$ cat config.mk
export PLATFORM = asap7
export DESIGN_NAME = demux_1xn_lanes
export DESIGN_NICKNAME = d
export VERILOG_FILES = /design/src/rtl/demux_pkg.sv /design/src/rtl/demux_idle_timer.sv /design/src/rtl/demux_1xn_lanes.sv
export SDC_FILE = /design/constraint.sdc
export NUM_CORES = 1
export LEC_CHECK = 0
export BUFFER_PORTS_ARGS = -buffer_cell BUFx2_ASAP7_75t_R
export CORE_AREA = 1.5 1.5 12.7 8.5
export CORNER = TC
export CTS_BUF_LIST = BUFx4_ASAP7_75t_R BUFx8_ASAP7_75t_R BUFx16f_ASAP7_75t_R
export CTS_CLUSTER_SIZE = 25
export DETAILED_ROUTE_END_ITERATION = 10
export DIE_AREA = 0 0 14.2 10
export HOLD_SLACK_MARGIN = 3.0
export PLACE_DENSITY = 0.79
export SYNTH_ARGS = -nofsm -noshare
export SYNTH_HDL_FRONTEND = slang
export SYNTH_HIERARCHICAL = 1
export SYNTH_MINIMUM_KEEP_SIZE = 0
export SYNTH_SLANG_ARGS = --single-unit
$ cat constraint.sdc
# times in ps, capacitances in fF
create_clock -name clk -period 290 [get_ports clk]
set_clock_uncertainty 20 [all_clocks]
set_input_delay 43.5 -clock clk [delete_from_list [all_inputs] [get_ports clk]]
set_output_delay 43.5 -clock clk [all_outputs]
set_load 1 [all_outputs]
$ cat src/rtl/demux_pkg.sv
// demux_pkg: shared definitions for the demux_1xn_lanes block.
//   ST_IDLE / ST_FILL : state encoding of the lane-fill state machine.
//   demux_ptr_width() : width of a pointer/counter covering n values (>= 1 bit).
package demux_pkg;

  localparam logic ST_IDLE = 1'b0;  // ptr == 0, nothing staged
  localparam logic ST_FILL = 1'b1;  // at least one lane staged

  function automatic int demux_ptr_width(input int n);
    return (n <= 2) ? 1 : $clog2(n);
  endfunction

endpackage

$ cat src/rtl/demux_idle_timer.sv
// demux_idle_timer: counts consecutive idle cycles while a partial group is
// staged and raises a one-cycle flush request on the cycle that ends the
// TIMEOUT-th consecutive idle cycle. Only instantiated when TIMEOUT > 0.
// Ports:
//   clk, reset_L : clock, asynchronous active-low reset
//   in_fill      : 1 while the parent state machine is in ST_FILL
//   valid_in     : input word qualifier (any word clears the count)
//   align        : group restart (clears the count, suppresses flush)
//   flush        : combinational flush request for the current cycle
module demux_idle_timer
  import demux_pkg::*;
#(
  parameter int TIMEOUT = 3
) (
  input  logic clk,
  input  logic reset_L,
  input  logic in_fill,
  input  logic valid_in,
  input  logic align,
  output logic flush
);

  localparam int CW = demux_ptr_width(TIMEOUT);
  localparam logic [CW-1:0] CNT_LAST = CW'(TIMEOUT - 1);

  logic [CW-1:0] cnt;

  // The count never exceeds TIMEOUT-1: reaching it in an idle cycle flushes,
  // which returns the parent to ST_IDLE and clears the count.
  assign flush = in_fill && !valid_in && !align && (cnt == CNT_LAST);

  always_ff @(posedge clk or negedge reset_L) begin
    if (!reset_L) begin
      cnt <= '0;
    end else if (!in_fill || valid_in || align || flush) begin
      cnt <= '0;
    end else begin
      cnt <= cnt + CW'(1);
    end
  end

endmodule

$ cat src/rtl/demux_1xn_lanes.sv
// demux_1xn_lanes: unstripes a single word stream round-robin onto N_CH lanes
// and presents each completed (or timed-out partial) group in one cycle.
// Optional feature macro: DEMUX_LANE_PARITY_EN adds parity_out.
// Ports:
//   clk, reset_L : clock, asynchronous active-low reset
//   data_in      : WIDTH-bit input word
//   valid_in     : data_in qualifier
//   align        : restart the group; the next stored word goes to lane 0
//   data_out     : lane k at [k*WIDTH +: WIDTH], held between updates
//   valid_out    : per-lane one-cycle strobe for the lanes updated last edge
//   parity_out   : (DEMUX_LANE_PARITY_EN) XOR-reduce of each lane word
//   state_out    : debug, current state (ST_IDLE / ST_FILL)
//   ptr_out      : debug, current fill pointer
//
// Handshake: the input is a valid-only stream with no backpressure; every
// cycle with valid_in=1 consumes data_in. Outputs carry no ready either: a
// lane strobe in valid_out is asserted for exactly one cycle and the data
// remains on data_out until that lane is next written.
module demux_1xn_lanes
  import demux_pkg::*;
#(
  parameter int WIDTH   = 8,
  parameter int N_CH    = 4,
  parameter int TIMEOUT = 3
) (
  input  logic                          clk,
  input  logic                          reset_L,
  input  logic [WIDTH-1:0]              data_in,
  input  logic                          valid_in,
  input  logic                          align,
  output logic [N_CH*WIDTH-1:0]         data_out,
  output logic [N_CH-1:0]               valid_out,
`ifdef DEMUX_LANE_PARITY_EN
  output logic [N_CH-1:0]               parity_out,
`endif
  output logic                          state_out,
  output logic [demux_ptr_width(N_CH)-1:0] ptr_out
);

  localparam int PW = demux_ptr_width(N_CH);
  localparam logic [PW-1:0] LAST = PW'(N_CH - 1);

  logic             state;
  logic [PW-1:0]    ptr;
  logic [WIDTH-1:0] stage [N_CH];
  logic [N_CH-1:0]  out_we;
  logic             complete;
  logic             flush;

  // align outranks both completion and flush: a restart never emits data.
  assign complete  = valid_in && !align && (ptr == LAST);
  assign state_out = state;
  assign ptr_out   = ptr;

  if (TIMEOUT > 0) begin : g_timer
    demux_idle_timer #(.TIMEOUT(TIMEOUT)) u_idle_timer (
      .clk      (clk),
      .reset_L  (reset_L),
      .in_fill  (state == ST_FILL),
      .valid_in (valid_in),
      .align    (align),
      .flush    (flush)
    );
  end else begin : g_no_timer
    assign flush = 1'b0;
  end

  for (genvar k = 0; k < N_CH; k++) begin : g_lane
    logic [WIDTH-1:0] lane_q;
    logic [WIDTH-1:0] lane_word;

    // On completion the last lane comes straight from data_in, so a full
    // group is emitted on the same edge that samples its final word.
    if (k == N_CH - 1) begin : g_last
      assign lane_word = data_in;
    end else begin : g_mid
      assign lane_word = stage[k];
    end

    assign out_we[k] = complete || (flush && (PW'(k) < ptr));
    assign data_out[k*WIDTH +: WIDTH] = lane_q;

    always_ff @(posedge clk or negedge reset_L) begin
      if (!reset_L) begin
        stage[k] <= '0;
      end else if (valid_in && (align ? (k == 0) : (ptr == PW'(k)))) begin
        stage[k] <= data_in;
      end
    end

    always_ff @(posedge clk or negedge reset_L) begin
      if (!reset_L) begin
        lane_q <= '0;
      end else if (out_we[k]) begin
        lane_q <= lane_word;
      end
    end

`ifdef DEMUX_LANE_PARITY_EN
    logic par_q;
    assign parity_out[k] = par_q;

    always_ff @(posedge clk or negedge reset_L) begin
      if (!reset_L) begin
        par_q <= 1'b0;
      end else if (out_we[k]) begin
        par_q <= ^lane_word;
      end
    end
`endif
  end

  always_ff @(posedge clk or negedge reset_L) begin
    if (!reset_L) begin
      state     <= ST_IDLE;
      ptr       <= '0;
      valid_out <= '0;
    end else begin
      valid_out <= out_we;
      if (align) begin
        if (valid_in) begin
          ptr   <= PW'(1);
          state <= ST_FILL;
        end else begin
          ptr   <= '0;
          state <= ST_IDLE;
        end
      end else if (valid_in) begin
        if (ptr == LAST) begin
          ptr   <= '0;
          state <= ST_IDLE;
        end else begin
          ptr   <= ptr + PW'(1);
          state <= ST_FILL;
        end
      end else if (flush) begin
        ptr   <= '0;
        state <= ST_IDLE;
      end
    end
  end

endmodule

[Word-level counts from Yosys, hierarchy flattened]
Cells that the tools add are included.
Storage, ports and cells
  register bits after elaboration: 65
  input bits: 12
  word-level logic and storage cells: 56
Cells by class
  $add $sub $neg: 2
  order comparisons: 3
  equal/unequal tests: 4
  muxes and demuxes: 14
  reductions and logical operators: 22
Operators with widths (count)
  $logic_and A1 B1 Y1: 11
  $mux W2: 5
  $mux W1: 9
  $eq A2 B2 Y1 const B: 3
  $logic_or A1 B1 Y1: 6
  $add A2 B1 Y2 const B: 2
  $lt A1 B2 Y1 const A: 2
  $logic_not A1 Y1: 3
  $reduce_bool A3 Y1: 1
  $eq A2 B1 Y1 const B: 1
  $logic_not A2 Y1: 1
  $lt A2 B2 Y1 const A: 1

[Longest topological paths before layout]
Gate-level depths: netlist (run 1).
  depth after elaboration: 7
  mapped depth: 7
  gate-level depth less buffers: 5

[By module]
Netlist (run 1), hierarchy kept.
Modules (own cells, without submodules)
  demux_1xn_lanes: times used 1, cells each 254, area each 40.008 sq um, sequential area each 23.882 sq um
  demux_idle_timer: times used 1, cells each 9, area each 1.385 sq um, sequential area each 0.758 sq um

[Worst setup path before layout (run 1)]
Ideal clock, no wire load.
  kind: reg2reg
  start: register ptr[1] (netlist: ptr_out[1])
  end: register g_lane[0].lane_q[4]
  library setup time: 25.7 ps
  arrival: 232.4 ps
  data required time: 244.3 ps
  path slack: 11.9 ps
  cell stages (with the launch flop): 7
  path buffers: 2
  cells stage by stage: DFFASRHQNx1 -> NOR2x2 -> AO32x1 -> BUFx6f -> BUFx12f -> OA21x2 -> AOI21x1
On the way
  longest elaborated chain between the ends: 3
  elaborated cells between the ends (all ways): 5
  those cells by class: 1 x order compare; 1 x eq/ne; 3 x reduce/logical
Ends and longest elaborated chain
  start: declaration: line demux_1xn_lanes.sv:44  | logic [PW-1:0] ptr;
  start signal: assignment: line demux_1xn_lanes.sv:133  | ptr <= ptr + PW'(1);
  $lt A1 B2 Y1 / $eq A2 B2 Y1 (equally long branches): line demux_1xn_lanes.sv:80, demux_1xn_lanes.sv:51
  $logic_and A1 B1 Y1 (on tied branches): line demux_1xn_lanes.sv:80, demux_1xn_lanes.sv:51
  $logic_or A1 B1 Y1 (*): line demux_1xn_lanes.sv:80  | assign out_we[k] = complete || (flush && (PW'(k) < ptr));
  end signal: assignment: line demux_1xn_lanes.sv:95  | lane_q <= lane_word;
  end: declaration: line demux_1xn_lanes.sv:69  | logic [WIDTH-1:0] lane_q;
Every way passes the cells marked *; elsewhere a longest branch is shown, timed or not.
A chain may end at the register's enable or synchronous reset.

[Worst setup path after layout (run 1)]
  start: register state (netlist: state_out)
  end: register g_lane[0].lane_q[3]
On the way
  longest elaborated chain between the ends: 5
Ends and longest elaborated chain
  start: declaration: line demux_1xn_lanes.sv:43  | logic state;
  start signal: assignment: line demux_1xn_lanes.sv:115  | state <= ST_IDLE;
  start signal: assignment: line demux_1xn_lanes.sv:123  | state <= ST_FILL;
  start signal: assignment: line demux_1xn_lanes.sv:126  | state <= ST_IDLE;
  $logic_and A1 B1 Y1 (3 in series): line demux_idle_timer.sv:30  | assign flush = in_fill && !valid_in && !align && (cnt == CNT_LAST);
  net flush: line demux_1xn_lanes.sv:48  | logic flush;
  $logic_and A1 B1 Y1: line demux_1xn_lanes.sv:80
  $logic_or A1 B1 Y1: line demux_1xn_lanes.sv:80
The timed path passes the listed nets, and every way through them passes these cells.

==> results of run 1 <==
[how the worst max path moves through the flow]
| stage | startpoint | to | slack [ps] | cells past startpoint |
|---|---|---|---|---|
| 2_1_floorplan | ptr_out[1] | g_lane[0].lane_q[4] | 12 | 6 |
| 3_3_place_gp | state_out | g_lane[0].lane_q[3] | 22 | 6 |
| 3_5_place_dp | state_out | g_lane[0].lane_q[5] | 16 | 6 |
| 4_1_cts | state_out | g_lane[0].lane_q[3] | 10 | 6 |
| 5_1_grt | state_out | g_lane[0].lane_q[3] | 3 | 6 |
| 6_report | state_out | g_lane[0].lane_q[3] | 9 | 6 |
[final cells by class]
cell class	instances	area, um^2	share of cell area (%)
clock inverters	6	0.394	0.758
multi-input cells	136	13.1	25.2
tie cells	65	2.84	5.47
well taps	50	1.46	2.81
clock buffers	10	1.09	2.10
inverters	48	2.20	4.24
flip-flops and latches	65	24.6	47.4
repair buffers	81	6.23	12.0
[through the flow]
stage                     setup slack (ps)  cells
after CTS                             9.93    459
after detailed placement              15.7    428
final                                 9.01    461
after floorplan                       11.9    326
after global placement                21.6    428
after global routing                  3.08    461
[synthesized netlist by cell type, types with 3 or more instances]
library cell	count
AND2x2_ASAP7_75t_R	9
AND3x1_ASAP7_75t_R	9
AND4x2_ASAP7_75t_R	3
AO21x1_ASAP7_75t_R	27
AOI21x1_ASAP7_75t_R	16
BUFx3_ASAP7_75t_R	6
BUFx6f_ASAP7_75t_R	3
DFFASRHQNx1_ASAP7_75t_R	65
INVx1_ASAP7_75t_R	44
INVx2_ASAP7_75t_R	3
NAND2x1_ASAP7_75t_R	18
NOR2x1_ASAP7_75t_R	18
NOR2x2_ASAP7_75t_R	3
OA21x2_ASAP7_75t_R	26
[flip-flops by register name (all words and copies together) (netlist names)]
| name | count |
|---|---|
| valid_out | 4 |
| g_lane.lane_word | 24 |
| state_out | 1 |
| g_lane.lane_q | 32 |
| ptr_out | 2 |
| g_timer.u_idle_timer/cnt | 2 |
[repair_timing]
item                      in CTS  in global routing
hold endpoints to repair      42                  2
setup buffers                  0                  0
hold buffers                  15                  2
[critical path, cell delays in order, from the launching register on]
cell                     delay (ps)
DFFASRHQNx1_ASAP7_75t_R          64
INVx1_ASAP7_75t_R                23
AND4x2_ASAP7_75t_R               40
AO32x1_ASAP7_75t_R               43
BUFx3_ASAP7_75t_R                33
OR3x1_ASAP7_75t_R                20
OA21x2_ASAP7_75t_R               21
[logic make-up (layout without fill, tap and decap cells)]
family / count (synthesis) / count (layout) / share of synthesized area (%)
other cells: 2 / 65 / 0.211
compound gates: 71 / 71 / 17.2
buf+inv: 60 / 145 / 8.63
flops: 65 / 65 / 59.5
simple gates: 65 / 65 / 14.4
[per-layer routing]
metal / global-route usage, % / vias up / share of wire, %
M5: 2.51 / 0 / 3.5
M4: 3.41 / 32 / 12
M7: 0 / - / 0
M2: 17.0 / 1497 / 38
M6: 0 / 0 / 0
M3: 13.1 / 171 / 46
M1: - / 1046 / -
[report_power, final]
group	internal (mW)	switching, mW
registers	0.335	0.0442
logic	0.115	0.0966
clock network	0.0734	0.0931
total	0.523	0.234
==> reports/metrics.cfg, run 1 <==
[setup_path]
r2r_end = g_lane[0].lane_q[3]
rr_startpoint = state_out
worst-endpoint-arrival_ps = 305
critPathLaunchType = register
setup.reg_to_reg.worst_slack_ps = 9
number_of_cell_instances_on_the_worst_register_to_register_path = 6
worst_ep_required_time_ps = 314
worstSetupEndpointType = register
timing.setup.critical_path_class = reg -> reg
cp_max_fo = 8

[clocking]
clkSinkCount = 65
tritoncts.num_buffers = 9
tritoncts = done
insertion_delay_ps = 62
post_cts.resized_instances = 0
cts.htree.levels = 3
clockBufferDepth = 2
clk_transition_reported_paths_ps = 21
clk_root_buffer_cell = BUFx4_ASAP7_75t_R

[run_status]
outcome = completed

[floorplanning]
fp.dieArea_um2 = 142
design.core.area_um2 = 75.5
initial_utilization_pct = 54.9
die_height_um = 10
placement_rows = 25
die_w_um = 14.2
boundaryPins = 51

[timing]
max_freq_mhz = 3560
slew_violations = 0
number_of_endpoints_failing_setup_at_the_final_stage = 0
finalHoldViolCount = 0
finalCritPeriodShare_pct = 96.9
finalSetupTns_ps = 0
slew_headroom_pct = 70.7
grt_setup_unrepaired = no
timing.hold.ws_ps = 5.94
timing_worst_slew_pin_value_ps = 93.7
finalWorstPathRequiredPeriod_ps = 281

[cells_and_area]
post_route_cells_drive_above_1_share_pct = 35.0
fin_nets = 418
post-route-util_pct = 68.9
synthToLayoutAreaGrowth_pct = 25.5
most-common-layout-cells = BUFx2_ASAP7_75t_R, DFFASRHQNx1_ASAP7_75t_R, TIEHIx1_ASAP7_75t_R
num-fill-cells = 408
layout.cells.most_common = BUFx2_ASAP7_75t_R
postLayoutCellArea_um2 = 51.9
insertedDiodeCount = 0

[routing]
detail-route-antenna-nets = 0
wl_m4_um = 92
route.detailed.wl_per_inst_um = 1.70
drt_iter0_drc = 90
detail_route.first_pass.iterations = 4
vias = 2746
wl_um = 782
wl_m3_um = 361
avgViaCountPerCell = 5.96
drcViolationCount = 0
m2_length_um = 300

[logic_synthesis]
synth_top_cells_by_area = DFFASRHQNx1_ASAP7_75t_R, OA21x2_ASAP7_75t_R, AO21x1_ASAP7_75t_R, INVx1_ASAP7_75t_R, AOI21x1_ASAP7_75t_R
asyncSetResetFlopFracSynth_pct = 100
synth_largest_area_cell = DFFASRHQNx1_ASAP7_75t_R
synthesized_flop_and_latch_total = 65
synthesis.yosys.warnings = 33
cell_area_after_synthesis_um2 = 41.4
post-synth-top-area-fraction_pct = 59.5
yosys_most_used_dff = DFFASRHQNx1_ASAP7_75t_R
post_synth.cell_area_avg_um2 = 0.157
postSynthCellCount = 263
synth_seq_area_share_pct = 59.5
synth.lib_cells_used.distinct = 23

[place]
finalWeightedCongestion = 0.536
hpwlAfterDp_um = 590
port-buffer-count = 50
placed_area_um2 = 49.2

[power_and_ir_drop]
power_density_mw_per_mm2 = 14600
design_power_total_mw = 0.757
cellLeakagePower_nw = 35.6
ir_worst_vdd_mv = 6.27

[global_routing]
grt_max_degree = 30
grt-ovfl-total = 0
grt_pass1_vias = 2508
grt_resource_usage_total_pct = 7.30
wire_length_of_the_first_global_routing_pass_um = 1270

[job]
count_of_maximum_capacitance_violations = 0

[hold_path]
timing.hold.worst_endpoint = g_lane[0].lane_word[1]
min_path_type = in -> reg
timing.hold.worst_path_depth = 3
holdCritStartpoint = data_in[1]

Power figures use the tool's default switching activity.
==> inputs of run 2 (changes only) <==
--- a/config.mk
+++ b/config.mk
@@ -6,14 +6,14 @@
 export NUM_CORES = 1
 export LEC_CHECK = 0
 export BUFFER_PORTS_ARGS = -buffer_cell BUFx2_ASAP7_75t_R
-export CORE_AREA = 1.5 1.5 12.7 8.5
+export CORE_AREA = 1.5 1.5 14 9.3
 export CORNER = TC
 export CTS_BUF_LIST = BUFx4_ASAP7_75t_R BUFx8_ASAP7_75t_R BUFx16f_ASAP7_75t_R
 export CTS_CLUSTER_SIZE = 25
 export DETAILED_ROUTE_END_ITERATION = 10
-export DIE_AREA = 0 0 14.2 10
+export DIE_AREA = 0 0 15.5 10.8
 export HOLD_SLACK_MARGIN = 3.0
-export PLACE_DENSITY = 0.79
+export PLACE_DENSITY = 0.66
 export SYNTH_ARGS = -nofsm -noshare
 export SYNTH_HDL_FRONTEND = slang
 export SYNTH_HIERARCHICAL = 1
==> run 2 against run 1 <==
  * Via count shrank 1.7%
  * Power grew 1.1%
  * Register-to-register slack gained 2 ps
  * Worst setup slack better by 1.9 ps
  * Die area is 18% higher
  * Wire length increased by 1.2%
  * Largest cell class unchanged
==> reports/metrics.cfg, run 2 (synthesis gave the netlist of run 1 again) <==
[job]
count_of_maximum_capacitance_violations = 0  ; unchanged

[cells_and_area]
insertedDiodeCount = 0  ; unchanged
most-common-layout-cells = DFFASRHQNx1_ASAP7_75t_R, TIEHIx1_ASAP7_75t_R, BUFx2_ASAP7_75t_R
multi_input_comb_area_um2 = 13.1  ; unchanged
fin_nets = 415  ; -0.72%
synthToLayoutAreaGrowth_pct = 25.5  ; unchanged
max_reg_flops = 32  ; unchanged
postLayoutCellArea_um2 = 51.9  ; unchanged
post_route_cells_drive_above_1_share_pct = 34.6  ; -0.48 points
num-fill-cells = 523  ; +28%
final-seq-area_um2 = 24.6  ; unchanged
regMostFlops = g_lane.lane_q

[place]
hpwlAfterDp_um = 582  ; -1.3%
port-buffer-count = 50  ; unchanged
placed_area_um2 = 49.3  ; +0.24%
finalWeightedCongestion = 0.528  ; -1.6%

[floorplanning]
fp.dieArea_um2 = 167  ; +18%
design.core.area_um2 = 94.3  ; +25%
initial_utilization_pct = 43.9  ; -11 points
die_height_um = 10.8  ; +8.0%
boundaryPins = 51  ; unchanged
die_w_um = 15.5  ; +9.2%
placement_rows = 28  ; +12%

[routing]
vias = 2700  ; -1.7%
avgViaCountPerCell = 5.82  ; -2.3%
wl_um = 791  ; +1.2%
drt_iter0_drc = 71  ; -21%
detail-route-antenna-nets = 0  ; unchanged
drcViolationCount = 0  ; unchanged
detail_route.first_pass.iterations = 2  ; -2
route.detailed.wl_per_inst_um = 1.70  ; +0.50%

[power_and_ir_drop]
cellLeakagePower_nw = 35.4  ; -0.68%
power.net_switching_mw = 0.228  ; -2.7%
combinationalPowerShare_pct = 27.3  ; -0.7 points
seq_power_share_pct = 49.5  ; -0.5 points
power_density_mw_per_mm2 = 14700  ; +1.1%
ir_worst_vdd_mv = 2.66  ; -57%
power_report.internal_total_mw = 0.538  ; +2.7%
p_clk_share_pct = 23.2  ; +1.2 points
power.switching_fraction_pct = 29.7  ; -1.1 points

[setup_path]
cp_top_family = compound AO/OA/AOI/OAI gates
worst_ep_required_time_ps = 315  ; about the same
worst-endpoint-arrival_ps = 304  ; -2 ps
cp_cell_sequence = INVx1, AND4x2, AO32x1, BUFx3, OA21x2
timing.setup.critical_path_class = reg -> reg
worstSetupEndpointType = register
path_buf_inv = 2  ; unchanged
critPathLaunchType = register
crit_path_top_delay_cell = DFFASRHQNx1_ASAP7_75t_R
max_stage_delay_ps = 62  ; -2 ps
cp_max_fo = 17  ; +9

[global_routing]
grt-ovfl-total = 0  ; unchanged
grt_resource_usage_total_pct = 6.18  ; -1.1 points
grt_pass1_vias = 2566  ; +2.3%
wire_length_of_the_first_global_routing_pass_um = 1280  ; +0.55%
grt_max_degree = 29  ; -3.3%

[timing]
max_freq_mhz = 3580  ; +0.70%
slew_headroom_pct = 68.0  ; -2.7 points
finalHoldViolCount = 0  ; unchanged
slew_violations = 0  ; unchanged
timing.hold.ws_ps = 6.32  ; +0.380 ps
finalCritPeriodShare_pct = 96.2  ; -0.67 points
timing_worst_slew_pin_value_ps = 102  ; +8.55 ps
finalWorstPathRequiredPeriod_ps = 279  ; -1.95 ps
finalSetupTns_ps = 0  ; unchanged
number_of_endpoints_failing_setup_at_the_final_stage = 0  ; unchanged
grt_setup_unrepaired = no

[clocking]
tritoncts.num_buffers = 9  ; unchanged
clockBufferDepth = 2  ; unchanged
tritoncts = done
clkSinkCount = 65  ; unchanged
insertion_delay_ps = 61  ; about the same
post-cts-setup-buffers = 0  ; unchanged
clk_transition_reported_paths_ps = 21  ; about the same
clk_root_buffer_cell = BUFx4_ASAP7_75t_R
cts.htree.levels = 3  ; unchanged

[run_status]
outcome = completed

[hold_path]
min_path_type = in -> reg

run 2: cell count changes in the layout (fill, tap and decap cells not counted):
cell,change
BUFx3_ASAP7_75t_R,+1
INVx2_ASAP7_75t_R,-2
BUFx2_ASAP7_75t_R,-3
INVx4_ASAP7_75t_R,-1
BUFx4_ASAP7_75t_R,+3
BUFx6f_ASAP7_75t_R,-1
run 2: per-layer routing:
metal / part of all wire, % / routed length, um / track usage (%) / vias to the layer above
M1: - / - / - / 1040
M2: 40 / 317 / 14.1 / 1486
M3: 45 / 356 / 11.1 / 138
M4: 12 / 91 / 3.27 / 36
M5: 3.2 / 25 / 1.79 / 0
M6: 0 / 0 / 0 / 0
M7: 0 / 0 / 0 / -
run 2: per-stage QoR:
step           cells  utilization, %  total power, mW  worst slack, ps
6_report         464            55.1            0.765             11.0
5_1_grt          464            55.1            0.796             3.42
4_1_cts          463            55.0            0.773             13.1
3_5_place_dp     434            52.3            0.595             15.8
3_3_place_gp     434            52.3            0.592             18.4
2_1_floorplan    326               -            0.514             11.9
run 2: what timing repair did:
item,in CTS,in global routing
hold buffers,13,1
hold endpoints to repair,47,1
gates resized for setup,0,0
run 2: worst paths after layout:
kind / slack [ps] / startpoint / cells past startpoint / endpoint
setup / recovery: 11 / state_out / 5 / g_lane[1].lane_q[5]
hold reg to reg: 37 / g_lane[0].lane_q[7] / 1 / g_lane[0].lane_q[7]
max in group asynchronous: 192 / reset_L / 4 / g_lane[0].lane_word[3]
hold / removal: 6 / data_in[3] / 3 / g_lane[1].lane_word[3]
min in group asynchronous: 8 / reset_L / 4 / g_lane[3].lane_q[1]
setup reg to reg: 11 / state_out / 5 / g_lane[1].lane_q[5]
run 2: cell type report:
class	instances	area share, %
Tie cell	65	5.47
Sequential cell	65	47.4
Inverter	48	4.24
Clock inverter	3	0.365
Timing Repair Buffer	78	11.5
Clock buffer	13	2.69
Tap cell	56	3.14
Multi-Input combinational cell	136	25.2
run 2: power by group through the flow:
stage	Clock, mW	Combinational [mW]	Sequential, mW
floorplan	0	0.135	0.379
global placement	0	0.207	0.385
detailed placement	0	0.209	0.386
CTS	0.181	0.213	0.379
global route	0.188	0.224	0.383
finish	0.177	0.209	0.379
run 2: worst min-delay path, cell delays in order:
cell and delay, ps:
BUFx2_ASAP7_75t_R 15, BUFx2_ASAP7_75t_R 22, AO21x1_ASAP7_75t_R 23
==> inputs of run 3 (changes only) <==
==> config.mk (replaced) <==
export PLATFORM = asap7
export DESIGN_NAME = demux_1xn_lanes
export DESIGN_NICKNAME = d
export VERILOG_FILES = /design/src/rtl/demux_pkg.sv /design/src/rtl/demux_idle_timer.sv /design/src/rtl/demux_1xn_lanes.sv
export SDC_FILE = /design/constraint.sdc
export NUM_CORES = 1
export LEC_CHECK = 0
export CORE_AREA = 1.5 1.5 12.2 8.2
export CORNER = TC
export CTS_BUF_LIST = BUFx4_ASAP7_75t_R BUFx8_ASAP7_75t_R BUFx16f_ASAP7_75t_R
export CTS_CLUSTER_SIZE = 25
export DETAILED_ROUTE_END_ITERATION = 10
export DIE_AREA = 0 0 13.7 9.7
export DONT_BUFFER_PORTS = 1
export HOLD_SLACK_MARGIN = 3.0
export PLACE_DENSITY = 0.79
export SYNTH_ARGS = -nofsm -noshare
export SYNTH_HDL_FRONTEND = slang
export SYNTH_HIERARCHICAL = 1
export SYNTH_MINIMUM_KEEP_SIZE = 0
export SYNTH_SLANG_ARGS = --single-unit
export TNS_END_PERCENT = 50
==> run 3 against run 2 <==
  * Critical path depth stayed put
  * Core utilization is 16 points higher
  * Combinational power is 19% lower
  * Via count is 5.3% lower
  * Register-to-register slack worse by 4 ps
  * First-iteration DRC count is 37% higher
  * Wire length is 4.6% lower
  * Cell area is 5.8% lower
  * Non-clock buffer count is 36 lower
==> reports/metrics.cfg, run 3 (synthesis gave the netlist of run 1 again) <==
[run_status]
outcome = completed

[global_routing]
globalRoute.busiestLayer = M2
grt_resource_usage_total_pct = 7.01  ; +0.83 points
wire_length_of_the_first_global_routing_pass_um = 1200  ; -6.4%
grt-ovfl-total = 0  ; unchanged
grt.m4_usage_pct = 4.01  ; +0.74 points
grt_max_degree = 66  ; +130%
grt_use_m2_pct = 15.7  ; +1.6 points
grt_pass1_vias = 2334  ; -9.0%
m3_usage_pct = 13.2  ; +2.0 points

[timing]
finalHoldViolCount = 0  ; unchanged
number_of_endpoints_failing_setup_at_the_final_stage = 0  ; unchanged
max_freq_mhz = 3530  ; -1.5%
finalWorstPathRequiredPeriod_ps = 283  ; +4.36 ps
timing_worst_slew_pin_value_ps = 104  ; +1.73 ps
slew_violations = 0  ; unchanged
slew_headroom_pct = 67.5  ; -0.54 points
grt_setup_unrepaired = no
finalCritPeriodShare_pct = 97.7  ; +1.5 points
finalSetupTns_ps = 0  ; unchanged

[floorplanning]
initial_utilization_pct = 60.0  ; +16 points
placement_rows = 24  ; -14%
boundaryPins = 51  ; unchanged
die_height_um = 9.70  ; -10%
design.core.area_um2 = 68.9  ; -27%
fp.dieArea_um2 = 133  ; -21%
die_w_um = 13.7  ; -12%

[routing]
detail_route.first_pass.iterations = 4  ; +2
vias = 2558  ; -5.3%
avgViaCountPerCell = 6.11  ; +4.9%
detail-route-antenna-nets = 0  ; unchanged
wl_um = 755  ; -4.6%
drcViolationCount = 0  ; unchanged
drt_iter0_drc = 97  ; +37%
route.detailed.wl_per_inst_um = 1.80  ; +5.7%

[clocking]
cts.htree.levels = 3  ; unchanged
tritoncts = done
insertion_delay_ps = 61  ; about the same
tritoncts.num_buffers = 9  ; unchanged
clkSinkCount = 65  ; unchanged
ctsHoldBuffers = 32  ; +19
clk_transition_reported_paths_ps = 21  ; about the same
clk_root_buffer_cell = BUFx4_ASAP7_75t_R
clockBufferDepth = 2  ; unchanged
post-cts-setup-buffers = 0  ; unchanged

[cells_and_area]
fin_cells = 419  ; -9.7%
post-route-util_pct = 71.0  ; +16 points
max_reg_flops = 32  ; unchanged
insertedDiodeCount = 0  ; unchanged
multi_input_comb_area_um2 = 13.1  ; unchanged
final-seq-area_um2 = 24.6  ; unchanged
synthToLayoutAreaGrowth_pct = 18.3
regMostFlops = g_lane.lane_q
num-fill-cells = 380  ; -27%
fin_nets = 379  ; -8.7%
post_route_cells_drive_above_1_share_pct = 28.0  ; -6.5 points
most-common-layout-cells = DFFASRHQNx1_ASAP7_75t_R, TIEHIx1_ASAP7_75t_R, INVx1_ASAP7_75t_R

[setup_path]
setup.reg_to_reg.worst_slack_ps = 7  ; -4 ps
critPathLaunchType = register
cp_top_family = compound AO/OA/AOI/OAI gates
rr_startpoint = g_timer.u_idle_timer/cnt[1]
cp_cell_sequence = INVx1, AND4x2, AO32x1, BUFx3, OA21x2
max_stage_delay_ps = 68  ; +7 ps
worst-endpoint-arrival_ps = 307  ; +4 ps
path_buf_inv = 2  ; unchanged
worst_ep_required_time_ps = 314  ; about the same
timing.setup.critical_path_class = reg -> reg
r2r_end = g_lane[1].lane_q[3]
number_of_cell_instances_on_the_worst_register_to_register_path = 5  ; unchanged
crit_path_top_delay_cell = DFFASRHQNx1_ASAP7_75t_R
stages_on_the_worst_setup_path = 5  ; unchanged
worstSetupEndpointType = register
cp_max_fo = 17  ; unchanged

[place]
cells_after_dpl = 372  ; -14%
hpwlAfterDp_um = 515  ; -11%
port-buffer-count = 0  ; -100%
finalWeightedCongestion = 0.510  ; -3.3%

[power_and_ir_drop]
power_density_mw_per_mm2 = 14500  ; -1.5%
ir_worst_vdd_mv = 6.50  ; +140%
cellLeakagePower_nw = 31.9  ; -9.8%

[job]
count_of_maximum_capacitance_violations = 0  ; unchanged

[hold_path]
min_path_type = in -> async

## run 3: cell count changes in the layout (fill, tap and decap cells not counted)
cell,change
BUFx2_ASAP7_75t_R,-34
BUFx3_ASAP7_75t_R,-3
BUFx6f_ASAP7_75t_R,-1
BUFx8_ASAP7_75t_R,+1
INVx2_ASAP7_75t_R,+1
BUFx4_ASAP7_75t_R,-1
## run 3: stage by stage
stage	power [mW]	hold slack [ps]	setup WS (ps)	area, um^2
2_1_floorplan	0.514	2.34	11.9	44.1
3_3_place_gp	0.531	3.92	19.0	45.1
4_1_cts	0.713	5.16	11.4	49.0
6_report	0.710	3.88	6.60	49.0
3_5_place_dp	0.534	3.71	13.7	45.1
5_1_grt	0.735	3.62	0.541	49.0
## run 3: worst max path at each step
stage	from	to	slack, ps
after floorplan	ptr_out[1]	g_lane[0].lane_q[4]	12
after global placement	state_out	g_lane[1].lane_q[6]	19
after detailed placement	g_timer.u_idle_timer/cnt[1]	g_lane[1].lane_q[6]	14
after CTS	g_timer.u_idle_timer/cnt[1]	g_lane[1].lane_q[3]	11
after global routing	g_timer.u_idle_timer/cnt[1]	g_lane[1].lane_q[2]	0.5
final	g_timer.u_idle_timer/cnt[1]	g_lane[1].lane_q[3]	7
## run 3: layout make-up
class | instances | share of cell area, %
Multi-Input combinational cell | 136 | 26.7
Tie cell | 65 | 5.81
Tap cell | 48 | 2.86
Clock inverter | 4 | 0.506
Timing Repair Buffer | 42 | 6.97
Clock buffer | 11 | 2.29
Inverter | 48 | 4.50
Sequential cell | 65 | 50.3
## run 3: worst register-to-register path, stage delays in order, from the launching register on
cell and delay, ps:
DFFASRHQNx1_ASAP7_75t_R 68, INVx1_ASAP7_75t_R 14, AND4x2_ASAP7_75t_R 42, AO32x1_ASAP7_75t_R 44
BUFx3_ASAP7_75t_R 43, OA21x2_ASAP7_75t_R 36
## run 3: where the power goes
| group | switching, mW | leakage, nW | internal [mW] | total (mW) |
|---|---|---|---|---|
| Combinational | 0.0862 | 18.8 | 0.0838 | 0.170 |
| Clock | 0.0904 | 1.54 | 0.0716 | 0.162 |
| Sequential | 0.0432 | 11.6 | 0.335 | 0.378 |
## run 3: routing by layer
metal  wire (um)  up-vias
M7             0        -
M4            95       30
M2           275     1404
M6             0        0
M5            21        0
M3           362      157
M1             -      967
